### src/rtl/gate_sweep_pkg.sv
// Shared definitions for the gate sweep controller.
// Holds the FSM state encoding and the settle counter width.
package gate_sweep_pkg;

    // Settle counter width; covers SETTLE_CYCLES up to 15.
    localparam int unsigned CNT_W = 4;

    typedef enum logic [1:0] {
        IDLE   = 2'd0,
        SETTLE = 2'd1,
        SAMPLE = 2'd2,
        DONE   = 2'd3
    } state_e;

endpackage

### src/rtl/gate_sweep_ctrl_settle_counter.sv
// Loadable down-counter that times how long each input combination is held.
// Ports:
//   clk, rst_n : clock, async active-low reset
//   load_i     : load LOAD_VAL (takes priority over dec_i)
//   dec_i      : decrement by one, saturating at zero
//   zero_c     : combinational flag, counter currently reads zero
module settle_counter
    import gate_sweep_pkg::*;
#(
    parameter int unsigned LOAD_VAL = 1
)(
    input  logic clk,
    input  logic rst_n,
    input  logic load_i,
    input  logic dec_i,
    output logic zero_c
);

    logic [CNT_W-1:0] cnt_q;
    logic [CNT_W-1:0] cnt_d;

    // Next count: load wins, otherwise count down and stop at zero.
    always_comb begin
        cnt_d = cnt_q;
        if (load_i) begin
            cnt_d = CNT_W'(LOAD_VAL);
        end else if (dec_i && (cnt_q != '0)) begin
            cnt_d = cnt_q - CNT_W'(1);
        end
    end

    always_ff @(posedge clk or negedge rst_n) begin
        if (!rst_n) begin
            cnt_q <= '0;
        end else begin
            cnt_q <= cnt_d;
        end
    end

    assign zero_c = (cnt_q == '0);

endmodule

### src/rtl/gate_sweep_ctrl.sv
// Sweeps every input combination of a small N_IN-input logic unit in
// ascending order, holds each for SETTLE_CYCLES, samples the unit output
// into a truth table and compares it against an expected table.
// Ports:
//   clk, rst_n   : clock, async active-low reset
//   start        : begin a sweep (accepted in IDLE only)
//   abort        : end a sweep in progress, no done pulse
//   expected     : expected truth table, latched on start
//   dut_c        : output of the unit under control
//   dut_in       : drives the unit inputs (current row)
//   busy         : sweep in progress
//   done         : one-cycle completion pulse
//   table_out    : captured truth table
//   mismatch     : sticky, some row differed from expected
//   fail_row     : first mismatching row, 0 if none
module gate_sweep_ctrl
    import gate_sweep_pkg::*;
#(
    parameter int unsigned N_IN          = 2,
    parameter int unsigned SETTLE_CYCLES = 2
)(
    input  logic                   clk,
    input  logic                   rst_n,
    input  logic                   start,
    input  logic                   abort,
    input  logic [(2**N_IN)-1:0]   expected,
    input  logic                   dut_c,
    output logic [N_IN-1:0]        dut_in,
    output logic                   busy,
    output logic                   done,
    output logic [(2**N_IN)-1:0]   table_out,
    output logic                   mismatch,
    output logic [N_IN-1:0]        fail_row
);

    localparam int unsigned ROWS = 2**N_IN;

    state_e            state_q,    state_d;
    logic [N_IN-1:0]   row_q,      row_d;
    logic [ROWS-1:0]   exp_q,      exp_d;
    logic [ROWS-1:0]   table_q,    table_d;
    logic              busy_q,     busy_d;
    logic              done_q,     done_d;
    logic              mismatch_q, mismatch_d;
    logic [N_IN-1:0]   fail_row_q, fail_row_d;
    logic              cnt_load;
    logic              cnt_dec;
    logic              cnt_zero_c;

    settle_counter #(
        .LOAD_VAL (SETTLE_CYCLES - 1)
    ) u_settle_counter (
        .clk    (clk),
        .rst_n  (rst_n),
        .load_i (cnt_load),
        .dec_i  (cnt_dec),
        .zero_c (cnt_zero_c)
    );

    // Next-state and next-output logic for the sweep sequencer.
    always_comb begin
        state_d    = state_q;
        row_d      = row_q;
        exp_d      = exp_q;
        table_d    = table_q;
        busy_d     = busy_q;
        done_d     = 1'b0;
        mismatch_d = mismatch_q;
        fail_row_d = fail_row_q;
        cnt_load   = 1'b0;
        cnt_dec    = 1'b0;

        case (state_q)
            IDLE: begin
                if (start) begin
                    state_d    = SETTLE;
                    exp_d      = expected;
                    row_d      = '0;
                    table_d    = '0;
                    mismatch_d = 1'b0;
                    fail_row_d = '0;
                    busy_d     = 1'b1;
                    cnt_load   = 1'b1;
                end
            end

            SETTLE: begin
                if (abort) begin
                    state_d = IDLE;
                    busy_d  = 1'b0;
                end else if (cnt_zero_c) begin
                    state_d = SAMPLE;
                end else begin
                    cnt_dec = 1'b1;
                end
            end

            SAMPLE: begin
                // abort suppresses this row's capture entirely.
                if (abort) begin
                    state_d = IDLE;
                    busy_d  = 1'b0;
                end else begin
                    table_d[row_q] = dut_c;
                    if ((dut_c != exp_q[row_q]) && !mismatch_q) begin
                        mismatch_d = 1'b1;
                        fail_row_d = row_q;
                    end
                    if (row_q == N_IN'(ROWS - 1)) begin
                        state_d = DONE;
                        busy_d  = 1'b0;
                        done_d  = 1'b1;
                    end else begin
                        state_d  = SETTLE;
                        row_d    = row_q + N_IN'(1);
                        cnt_load = 1'b1;
                    end
                end
            end

            DONE: begin
                state_d = IDLE;
            end

            default: begin
                state_d = IDLE;
            end
        endcase
    end

    always_ff @(posedge clk or negedge rst_n) begin
        if (!rst_n) begin
            state_q    <= IDLE;
            row_q      <= '0;
            exp_q      <= '0;
            table_q    <= '0;
            busy_q     <= 1'b0;
            done_q     <= 1'b0;
            mismatch_q <= 1'b0;
            fail_row_q <= '0;
        end else begin
            state_q    <= state_d;
            row_q      <= row_d;
            exp_q      <= exp_d;
            table_q    <= table_d;
            busy_q     <= busy_d;
            done_q     <= done_d;
            mismatch_q <= mismatch_d;
            fail_row_q <= fail_row_d;
        end
    end

    // The row register drives the unit inputs directly.
    assign dut_in    = row_q;
    assign busy      = busy_q;
    assign done      = done_q;
    assign table_out = table_q;
    assign mismatch  = mismatch_q;
    assign fail_row  = fail_row_q;

endmodule

### config.mk
export PLATFORM = ihp-sg13g2
export DESIGN_NAME = gate_sweep_ctrl
export DESIGN_NICKNAME = d
export VERILOG_FILES = /design/src/rtl/gate_sweep_pkg.sv /design/src/rtl/gate_sweep_ctrl_settle_counter.sv /design/src/rtl/gate_sweep_ctrl.sv
export SDC_FILE = /design/constraint.sdc
export NUM_CORES = 1
export LEC_CHECK = 0
export BUFFER_PORTS_ARGS = -buffer_cell sg13g2_buf_4
export CAP_MARGIN = 20
export CORE_AREA = 18 18 81 84
export DETAILED_ROUTE_END_ITERATION = 10
export DIE_AREA = 0 0 99 102
export GPL_TIMING_DRIVEN = 0
export PLACE_DENSITY = 0.73
export SYNTH_ARGS = -nofsm -noshare
export SYNTH_HDL_FRONTEND = slang
export SYNTH_HIERARCHICAL = 1
export SYNTH_SLANG_ARGS = --single-unit
### constraint.sdc
create_clock -name clk -period 3.31 [get_ports clk]
set_input_delay 0.331 -clock clk [delete_from_list [all_inputs] [get_ports clk]]
set_output_delay 0.331 -clock clk [all_outputs]
set_load 0.05 [all_outputs]
### Word level (Yosys, flattened, before mapping)

Cells that the tools add are included.

* register bits: 21
* input port bits: 9
* word-level logic and storage cells: 83

* add/subtract/negate cells: 2
* $lt $le $gt $ge: 2
* eq/ne operators: 12
* multiplexer cells: 42
* reductions and logical operators: 16

Operators with widths (number)
* 2-bit 2-to-1 mux: 10
* 1-bit 2-to-1 mux: 18
* 4-bit 2-to-1 mux: 4
* 4-bit AND reduction: 3
* 2-bit != test (second input constant): 5
* 2-bit one-hot mux with 2 select lines: 2
* 2-bit one-hot mux with 4 select lines: 1
* 4-bit one-hot mux with 2 select lines: 1
* 2-bit == test (second input constant): 3
* 3-bit != test (second input constant): 2
* 4-bit bitwise mux: 1
* 4-bit logical NOT: 1
* 1-bit one-hot mux with 2 select lines: 2
* 2-bit AND reduction: 2
* 2-bit nonzero test: 2
* 4-bit nonzero test: 1
* 4-bit by 1-bit subtractor with 4-bit output (second input constant): 1
* 1-bit logical AND: 3
* 2-bit by 3-bit < comparator with 1-bit output (second input constant): 1
* 1-bit one-hot mux with 3 select lines: 1
* 3-bit AND reduction: 1
* 3-bit nonzero test: 1
* 2-bit by 1-bit adder with 2-bit output (second input constant): 1
* 1-bit binary-select mux with 2-bit select: 1
* 6 further kinds: 6

### Longest topological paths before layout

Gate-level depths: netlist (run 1).

* depth in word-level cells: 7
* gate-level depth with buffers: 6
* depth with buffers taken out: 5

### By module

The synthesis (run 1) kept the hierarchy.

Modules (own cells, without submodules)
* gate_sweep_ctrl: times used 1, cells each 87, area an instance 1551.3 um^2, seq. area each 832.8 um^2
* settle_counter: times used 1, cells each 21, area an instance 375.6 um^2, seq. area each 196.0 um^2

### Least setup slack after synthesis (run 1)

No wires, ideal clock.

* path type: reg-to-reg
* start: register row_q[0] (netlist: dut_in[0])
* end: register fail_row_q[1] (netlist: fail_row[1])
* setup time: 0.130 ns
* arrival: 1.109 ns
* required time: 3.180 ns
* path slack: 2.071 ns
* stages on the path, launching flop included: 7
* buffers on the path: 1
* cell sequence: dfrbpq_1 > buf_16 > mux2_1 > xor2_1 > a22oi_1 > mux2_1 > o21ai_1

* longest elaborated chain between the ends: 6

RTL lines
* start, declared: RTL line gate_sweep_ctrl.sv:39 `logic [N_IN-1:0] row_q, row_d;`
* start signal, assigned: RTL line gate_sweep_ctrl.sv:143 `row_q <= row_d;`
* 1-bit binary-select mux with 2-bit select: RTL line gate_sweep_ctrl.sv:105 `if ((dut_c != exp_q[row_q]) && !mismatch_q) begin`
* 1-bit 2-to-1 mux (not written as such): RTL line gate_sweep_ctrl.sv:105
* 1-bit != test: RTL line gate_sweep_ctrl.sv:105
* 1-bit logical AND: RTL line gate_sweep_ctrl.sv:105
* 2-bit != test (no line)
* 4-bit AND reduction (no line)
* end signal, assigned: RTL line gate_sweep_ctrl.sv:149 `fail_row_q <= fail_row_d;`
* end, declared: RTL line gate_sweep_ctrl.sv:45 `logic [N_IN-1:0] fail_row_q, fail_row_d;`

No other way between the ends. The select of a mux whose other input is x is not followed.
A chain may end at the register's enable or synchronous reset.

### Final worst setup path (run 1)

Ends and elaborated chain as after synthesis.

==> flow_summary.ini, run 1 <==
[synthesis]
yosys_warnings = 4
synth_xor_area_share_pct = 1.507
synth_most_common_cell = sg13g2_dfrbpq_1
ys_seq_elements = 21
synth_top_cell_by_area = sg13g2_dfrbpq_1
mapped_cells = 108
synth.distinct_cells = 26
muxShareOfSynthArea_pct = 7.533
yosysTopAreaCellShare_pct = 53.39
post_synth_instance_area_um2 = 1927
ys_seq_area_share_pct = 53.39
synth_comb_area_leader = simple AND/OR/NAND/NOR gates
top_ff_cell_synth = sg13g2_dfrbpq_1
synth_simple_gate_area_share_pct = 22.13
synth.avg_cell_area_um2 = 17.84
synth_top_cells_by_count = 21 x sg13g2_dfrbpq_1, 12 x sg13g2_nand2_1, 11 x sg13g2_o21ai_1
yosys-top-cells-area = sg13g2_dfrbpq_1 53%, sg13g2_mux2_1 7.5%, sg13g2_o21ai_1 5.2%
synth_compound_area_share_pct = 10.45
syn-num-nets = 117

[worst_setup_path]
r2r_setup_slack_ns = 1.95
crit_type = reg -> reg
critical_path_required_ns = 3.38
critical_path_peak_fanout = 8
cp-start-kind = flop
worst_setup_path_end_kind = flop
worstPathArrival_ns = 1.43

[floorplan]
core.rowCount = 17
die_footprint_um2 = 10100
taps = 0
die_height_um = 102
start_util_pct = 48.05
core_area_um2 = 4010
top_level_ports = 20
chipWidth_um = 99

[power_and_ir_drop]
power.switching_uw = 207.3
pwr-share-comb_pct = 30.7
share_seq_of_total_power_pct = 58.0
leakagePower_nw = 117.7
power_density_nw_per_um2 = 335.7
peakVddDrop_mv = 2.458
swShare_pct = 26.67
power_uw = 777.2
share_clk_of_total_power_pct = 11.3
power.internal_uw = 569.8

[sta]
finalSetupViolations = 0
fmax_mhz = 737.0
worstMarginPinSlew_ns = 0.4097
max_slew_violation_count = 0
setup_tns_ns = 0
holdWs_ns = 0.2720
clock-skew-final_ns = 0.005338
rsz0062_at_grt = false
post-route-min-period_ns = 1.357
max-slew-margin-rel_pct = 83.66
report.final.hold_viol_count = 0
fin_ws_ns = 1.953
pins_over_their_fanout_limit = 0
layout_worst_path_cycle_share_pct = 40.99

[clock_tree]
cts_resized = 0
cts.repair_timing.setup_buffer_count = 0
clk_pin_slew_worst_paths_ns = 0.06
worstSkewPairLatency_ns = 0.20
cts_made_buffers = 5
cts_root_buffer = sg13g2_buf_2
cts.hold.buffers_added = 0
numClockSinks = 21
cts.path.max_buffers = 2
cts_tree = built
ctsHtreeMaxLevel = 2

[placement]
gpl.final_weighted_congestion = 0.4743
hpwl_um = 2619
port_buffers = 19
worst_slack_after_detailed_placement_ns = 1.868

[detailed_routing]
detail_route.vias_per_cell = 5.951
drt_first_iter_violations = 52
drc = 0
drt-wirelength-per-cell_um = 23.08
dr.pass1.iters = 4
vias = 845
finalWirelength_um = 3278
ant_nets = 0

[layout]
layout.nets = 150
areaGrowthSynthToFinish_pct = 20.15
post_route_cells_drive_above_1_share_pct = 21.13
n_antenna_cell = 0
layout.filler_cells = 226

[status]
outcome = complete, no violations

[run]
max_cap_viol_count = 0

[hold_path]
classification_of_the_worst_slack_hold_path = in -> reg

[global_routing]
grt_start_max_net_pins = 9
grt.overflow.total = 0
grt_usage_pct = 5.069
via_count_of_the_first_global_routing_pass = 883
antenna_found_initial = 0
grt_first_pass_wirelength_um = 5536
## power by group through the flow
stage          registers, mW  clock network [mW]  logic (mW)
2_1_floorplan          0.481                   0       0.148
3_3_place_gp           0.455                   0       0.230
3_5_place_dp           0.458                   0       0.239
4_1_cts                0.451              0.0903       0.240
5_1_grt                0.455               0.102       0.259
6_report               0.451              0.0875       0.239
## worst max-delay path, stage by stage, from the launching register on
cell and delay, ns:
sg13g2_dfrbpq_1 0.24, sg13g2_buf_16 0.10, sg13g2_buf_1 0.15, sg13g2_mux2_1 0.20
sg13g2_xor2_1 0.11, sg13g2_a22oi_1 0.19, sg13g2_mux2_1 0.21, sg13g2_o21ai_1 0.03
## cells by family (layout without fill, tap and decap cells)
kind of cell | Yosys count | count (layout)
XOR/XNOR | 2 | 2
multiplexers | 8 | 8
AO/OA/AOI/OAI | 20 | 20
buffers and inverters | 9 | 43
flip-flops | 21 | 21
AND/OR/NAND/NOR | 48 | 48
## placed cells by master (no fill, tap or decap), types with 3 or more instances in the layout
cell,instances
sg13g2_nand3_1,5
sg13g2_nand2_1,12
sg13g2_mux2_1,8
sg13g2_nor3_1,4
sg13g2_nor2_1,8
sg13g2_buf_1,8
sg13g2_dfrbpq_1,21
sg13g2_o21ai_1,11
sg13g2_a21oi_1,4
sg13g2_nor4_1,3
sg13g2_buf_2,5
sg13g2_inv_1,9
sg13g2_buf_4,19
sg13g2_nand2b_1,4
## worst paths after layout
check	start	to	cells past startpoint
worst min register to register	table_out[1]	table_out[1]	2
worst min-delay path	abort	state_q[1]	2
min in group asynchronous	rst_n	table_out[3]	2
worst max-delay path	dut_in[0]	fail_row[1]	7
worst max register to register	dut_in[0]	fail_row[1]	7
max in group asynchronous	rst_n	busy	3
## per-layer routing
layer	vias to the layer above	global-route usage (%)	wire, um
Metal5	-	0	0
Metal4	0	0	84
Metal3	16	7.432	1355
Metal2	375	13.45	1838
Metal1	454	-	-
## area by class of cell
type / instances / area [um^2] / share of cell area [%]
Inverter: 7 / 43.55 / 1.881
Timing Repair Buffer: 26 / 326.6 / 14.11
Buffer: 2 / 52.62 / 2.273
Clock buffer: 5 / 45.36 / 1.959
Clock inverter: 3 / 16.33 / 0.7053
Sequential cell: 21 / 1029 / 44.44
Multi-Input combinational cell: 78 / 802.0 / 34.64
## sequential cells by signal, summed over array words and instances (netlist names)
| signal | flops |
|---|---|
| state_q | 2 |
| u_settle_counter/cnt_q | 4 |
| table_out | 4 |
| busy | 1 |
| done | 1 |
| mismatch | 1 |
| fail_row | 2 |
| dut_in | 2 |
| exp_q | 4 |
## per-stage QoR
stage	instance area [um^2]	instances	utilization (%)
2_1_floorplan	1927	108	-
3_3_place_gp	2203	127	54.93
3_5_place_dp	2253	134	56.20
4_1_cts	2315	142	57.74
5_1_grt	2315	142	57.74
6_report	2315	142	57.74
Power figures use the tool's default switching activity.
==> run 2: changes to the inputs <==
==> constraint.sdc (replaced) <==
create_clock -name clk -period 1.25 [get_ports clk]
set_input_delay 0.125 -clock clk [delete_from_list [all_inputs] [get_ports clk]]
set_output_delay 0.125 -clock clk [all_outputs]
set_load 0.05 [all_outputs]
==> flow_summary.ini, run 2 (synthesized netlist as in run 1, its figures left out) <==
[layout]
layout.filler_cells = 228
post_route_cells_drive_above_1_share_pct = 25.87
utilization_pct = 58.19
layout.nets = 151
final_design_area_no_fill_um2 = 2333
final_common_cell = sg13g2_buf_4
areaGrowthSynthToFinish_pct = 21.09
n_antenna_cell = 0
final_cell_mix = 20 x sg13g2_buf_4, 19 x sg13g2_dfrbpq_1, 12 x sg13g2_nand2_1

[sta]
max_slew_violation_count = 0
pins_over_their_fanout_limit = 0
max-slew-margin-rel_pct = 86.84
worstMarginPinSlew_ns = 0.3300
layout_worst_path_cycle_share_pct = 90.63
finalSetupViolations = 0
clock-skew-final_ns = 0.007337
fmax_mhz = 882.7
rsz0062_at_grt = false
report.final.hold_viol_count = 0
fin_ws_ns = 0.1171
holdWs_ns = 0.06949
post-route-min-period_ns = 1.133

[worst_setup_path]
end_point_of_the_critical_path = u_settle_counter/cnt_q[2]
critical_path_required_ns = 1.34
startpoint = state_q[1]
r2r_setup_slack_ns = 0.12
cpMaxStageDelayCell = sg13g2_dfrbpq_2
worstPathArrival_ns = 1.22
crit_path_max_incr_delay_ns = 0.23
worst_setup_path_end_kind = flop
cp-start-kind = flop
crit_type = reg -> reg
r2r_start = state_q[1]
timing.rr.end = u_settle_counter/cnt_q[2]
critical_path_peak_fanout = 8
crit_chain = nand2b_1, a21oi_2, buf_4, and2_2, nor3_2, mux2_1
rr_worst_depth = 6

[global_routing]
via_count_of_the_first_global_routing_pass = 887
grt_first_pass_wirelength_um = 5601
grt_start_max_net_pins = 9
grt.overflow.total = 0
grt_usage_pct = 5.152
antenna_found_initial = 0

[placement]
gpl.final_weighted_congestion = 0.4743
hpwl_um = 2619
worst_slack_after_detailed_placement_ns = -0.08373
port_buffers = 19
placement_stage_cell_area_um2 = 2253

[run]
max_cap_viol_count = 0

[detailed_routing]
finalWirelength_um = 3351
detail_route.vias_per_cell = 6.028
drc = 0
drt_first_iter_violations = 66
dr.pass1.iters = 4
ant_nets = 0
drt-wirelength-per-cell_um = 23.43
vias = 862

[floorplan]
chipWidth_um = 99
top_level_ports = 20
core.rowCount = 17
taps = 0
core_area_um2 = 4010
die_height_um = 102
start_util_pct = 48.05
die_footprint_um2 = 10100

[power_and_ir_drop]
leakagePower_nw = 116.3
power_density_nw_per_um2 = 887.1
peakVddDrop_mv = 7.204

[clock_tree]
cts.hold.buffers_added = 0
cts.path.max_buffers = 2
cts_made_buffers = 5
cts_root_buffer = sg13g2_buf_2
numClockSinks = 21
clk_pin_slew_worst_paths_ns = 0.06
worstSkewPairLatency_ns = 0.20
cts_tree = built
ctsHtreeMaxLevel = 2

[status]
outcome = complete, no violations

[hold_path]
classification_of_the_worst_slack_hold_path = in -> reg
## run 2: cell count changes in the layout (fill, tap and decap cells not counted), sizes merged
| cell | previous run | this run |
|---|---|---|
| buf | 33 | 34 |
## run 2: what timing repair did
action / in CTS / in global routing
endpoints found under the setup margin: 3 / 5
setup buffers: 3 / 0
pin swaps: 1 / 4
resized for setup: 5 / 6
## run 2: layout make-up
type,count,area [um^2],share of cell area [%]
Multi-Input combinational cell,78,821.9,35.23
Timing Repair Buffer,29,373.8,16.02
Clock buffer,5,45.36,1.944
Inverter,7,43.55,1.866
Sequential cell,21,1032,44.25
Clock inverter,3,16.33,0.6998
## run 2: power by group
| part | switching (mW) | total (mW) | internal, mW |
|---|---|---|---|
| sequential | 0.0904 | 1.20 | 1.11 |
| clock | 0.146 | 0.233 | 0.0871 |
| combinational | 0.323 | 0.639 | 0.316 |
## run 2: worst min-delay path by stage
stage | start | slack [ns] | to | cells after the start
floorplan | abort | 0.18 | state_q[1] | 1
global placement | abort | 0.27 | state_q[1] | 2
detailed placement | abort | 0.27 | state_q[1] | 2
CTS | abort | 0.06 | state_q[1] | 2
global route | abort | 0.05 | state_q[1] | 2
finish | abort | 0.07 | state_q[1] | 2
## run 2: metal layers
| metal | vias to the layer above | routed length (um) | track usage, % |
|---|---|---|---|
| Metal1 | 455 | - | - |
| Metal2 | 380 | 1817 | 13.87 |
| Metal3 | 27 | 1381 | 7.395 |
| Metal4 | 0 | 152 | 0 |
| Metal5 | - | 0 | 0 |
## run 2: critical path, delay by kind of cell, from the launching register on
| family | cells | cell delay, ns |
|---|---|---|
| muxes | 1 | 0.11 |
| AOI/OAI and AO/OA | 1 | 0.17 |
| and+or+nand+nor | 3 | 0.35 |
| buffers and inverters | 1 | 0.17 |
| DFF | 1 | 0.23 |
## run 2: through the flow
| stage | power (mW) | std cells | TNS (ns) |
|---|---|---|---|
| CTS | 2.109 | 145 | 0 |
| global placement | 1.813 | 127 | 0 |
| detailed placement | 1.847 | 134 | -0.1811 |
| floorplan | 1.665 | 108 | 0 |
| finish | 2.070 | 143 | 0 |
| global route | 2.179 | 143 | 0 |
==> run 3: changes to the inputs <==
==> constraint.sdc (replaced) <==
create_clock -name clk -period 1.26 [get_ports clk]
set_input_delay 0.126 -clock clk [delete_from_list [all_inputs] [get_ports clk]]
set_output_delay 0.126 -clock clk [all_outputs]
set_load 0.05 [all_outputs]
==> flow_summary.ini, run 3 (synthesized netlist as in run 1, its figures left out) <==
[clock_tree]
worstSkewPairLatency_ns = 0.20
cts_made_buffers = 5
clk_pin_slew_worst_paths_ns = 0.06
cts_tree = built
ctsHtreeMaxLevel = 2
numClockSinks = 21
cts.hold.buffers_added = 0
cts.path.max_buffers = 2
cts_root_buffer = sg13g2_buf_2

[worst_setup_path]
worstPathArrival_ns = 1.28
crit_type = reg -> reg
critical_path_peak_fanout = 8
cp-start-kind = flop
critical_path_required_ns = 1.35
worst_setup_path_end_kind = flop

[global_routing]
antenna_found_initial = 0
grt_start_max_net_pins = 9
via_count_of_the_first_global_routing_pass = 892
grt.overflow.total = 0
grt_first_pass_wirelength_um = 5544
grt_usage_pct = 5.079

[status]
outcome = complete, no violations

[power_and_ir_drop]
leakagePower_nw = 115.1
power.switching_uw = 564.4
pwr-share-comb_pct = 33.1
power_density_nw_per_um2 = 887.9
peakVddDrop_mv = 6.406
power.internal_mw = 1.557
swShare_pct = 26.60
share_clk_of_total_power_pct = 10.8
power_mw = 2.122
share_seq_of_total_power_pct = 56.1

[sta]
layout_worst_path_cycle_share_pct = 94.04
max_slew_violation_count = 0
finalSetupViolations = 0
fmax_mhz = 843.9
clock-skew-final_ns = 0.007028
max-slew-margin-rel_pct = 87.39
report.final.hold_viol_count = 0
post-route-min-period_ns = 1.185
worstMarginPinSlew_ns = 0.3163
pins_over_their_fanout_limit = 0
setup_tns_ns = 0

[floorplan]
top_level_ports = 20
chipWidth_um = 99
die_height_um = 102
die_footprint_um2 = 10100
taps = 0
core.rowCount = 17
start_util_pct = 48.05
core_area_um2 = 4010

[run]
max_cap_viol_count = 0

[detailed_routing]
dr.pass1.iters = 4
drt_first_iter_violations = 47
drt-wirelength-per-cell_um = 22.94
ant_nets = 0
vias = 852
finalWirelength_um = 3327
drc = 0
detail_route.vias_per_cell = 5.876

[layout]
areaGrowthSynthToFinish_pct = 24.01
post_route_cells_drive_above_1_share_pct = 26.90
layout.nets = 153
n_antenna_cell = 0
final_common_cell = sg13g2_buf_4
final_cell_mix = 20 x sg13g2_buf_4, 19 x sg13g2_dfrbpq_1, 11 x sg13g2_nand2_1, 11 x sg13g2_o21ai_1, 9 x sg13g2_inv_1
finish.cell_count_without_fillers = 145

[placement]
gpl.final_weighted_congestion = 0.4743
place_inst = 134
hpwl_um = 2619
port_buffers = 19

[hold_path]
classification_of_the_worst_slack_hold_path = in -> reg
==> run 3: changes by cell type in the layout (fill, tap and decap cells not counted) <==
cell and delta:
sg13g2_buf_1 +1, sg13g2_buf_16 +1, sg13g2_nand2_1 -1, sg13g2_nand2_2 +1
==> run 3: layer usage <==
layer   vias to the layer above  wire [um]  GRT usage (%)
Metal5                        -          0              0
Metal4                        0         44              0
Metal1                      459          -              -
Metal2                      385       1926          13.49
Metal3                        8       1356          7.432
==> run 3: critical path: stages, from the launching register on <==
cell and delay [ns]:
sg13g2_dfrbpq_2 0.23, sg13g2_nand2b_1 0.12, sg13g2_a21oi_2 0.13, sg13g2_buf_1 0.13, sg13g2_buf_4 0.13, sg13g2_and2_2 0.16, sg13g2_nor3_2 0.06, sg13g2_mux2_1 0.11
==> run 3: layout make-up <==
| type | count | area (um^2) |
|---|---|---|
| clock inverters | 3 | 16.33 |
| flip-flops and latches | 21 | 1032 |
| repair buffers | 29 | 373.8 |
| plain buffers | 2 | 52.62 |
| inverters | 7 | 43.55 |
| clock buffers | 5 | 45.36 |
| fillers | 219 | 1620 |
| multi-input cells | 78 | 825.6 |
==> run 3: through the flow <==
step	utilization [%]	hold WS [ns]	worst slack, ns	instance area (um^2)
5_1_grt	59.59	0.05310	-0.005976	2390
4_1_cts	58.28	0.05918	0.003448	2337
2_1_floorplan	-	0.1787	0.02135	1927
3_5_place_dp	56.20	0.2731	-0.07373	2253
3_3_place_gp	54.93	0.2719	0.07037	2203
6_report	59.59	0.07163	0.07504	2390
==> run 3: final timing paths <==
check                             start                   endpoint  slack, ns  cells past startpoint
setup / recovery             state_q[1]  u_settle_counter/cnt_q[2]       0.08                      7
hold / removal                    abort                 state_q[1]       0.07                      2
setup reg to reg             state_q[1]  u_settle_counter/cnt_q[2]       0.08                      7
hold reg to reg            table_out[1]               table_out[1]       0.30                      2
max in group asynchronous         rst_n                       busy       0.72                      3
min in group asynchronous         rst_n               table_out[3]       0.24                      2
==> run 3: timing repair <==
action	CTS	global route
pin swaps	1	3
setup endpoints to repair	3	5
gates resized for setup	4	8
setup buffers	2	1
==> run 3: power groups by stage <==
stage          Sequential [mW]  Combinational (mW)  Clock [mW]
3_5_place_dp              1.20               0.629           0
6_report                  1.19               0.702       0.230
2_1_floorplan             1.26               0.389           0
4_1_cts                   1.19               0.655       0.237
3_3_place_gp              1.20               0.603           0
5_1_grt                   1.20               0.761       0.270
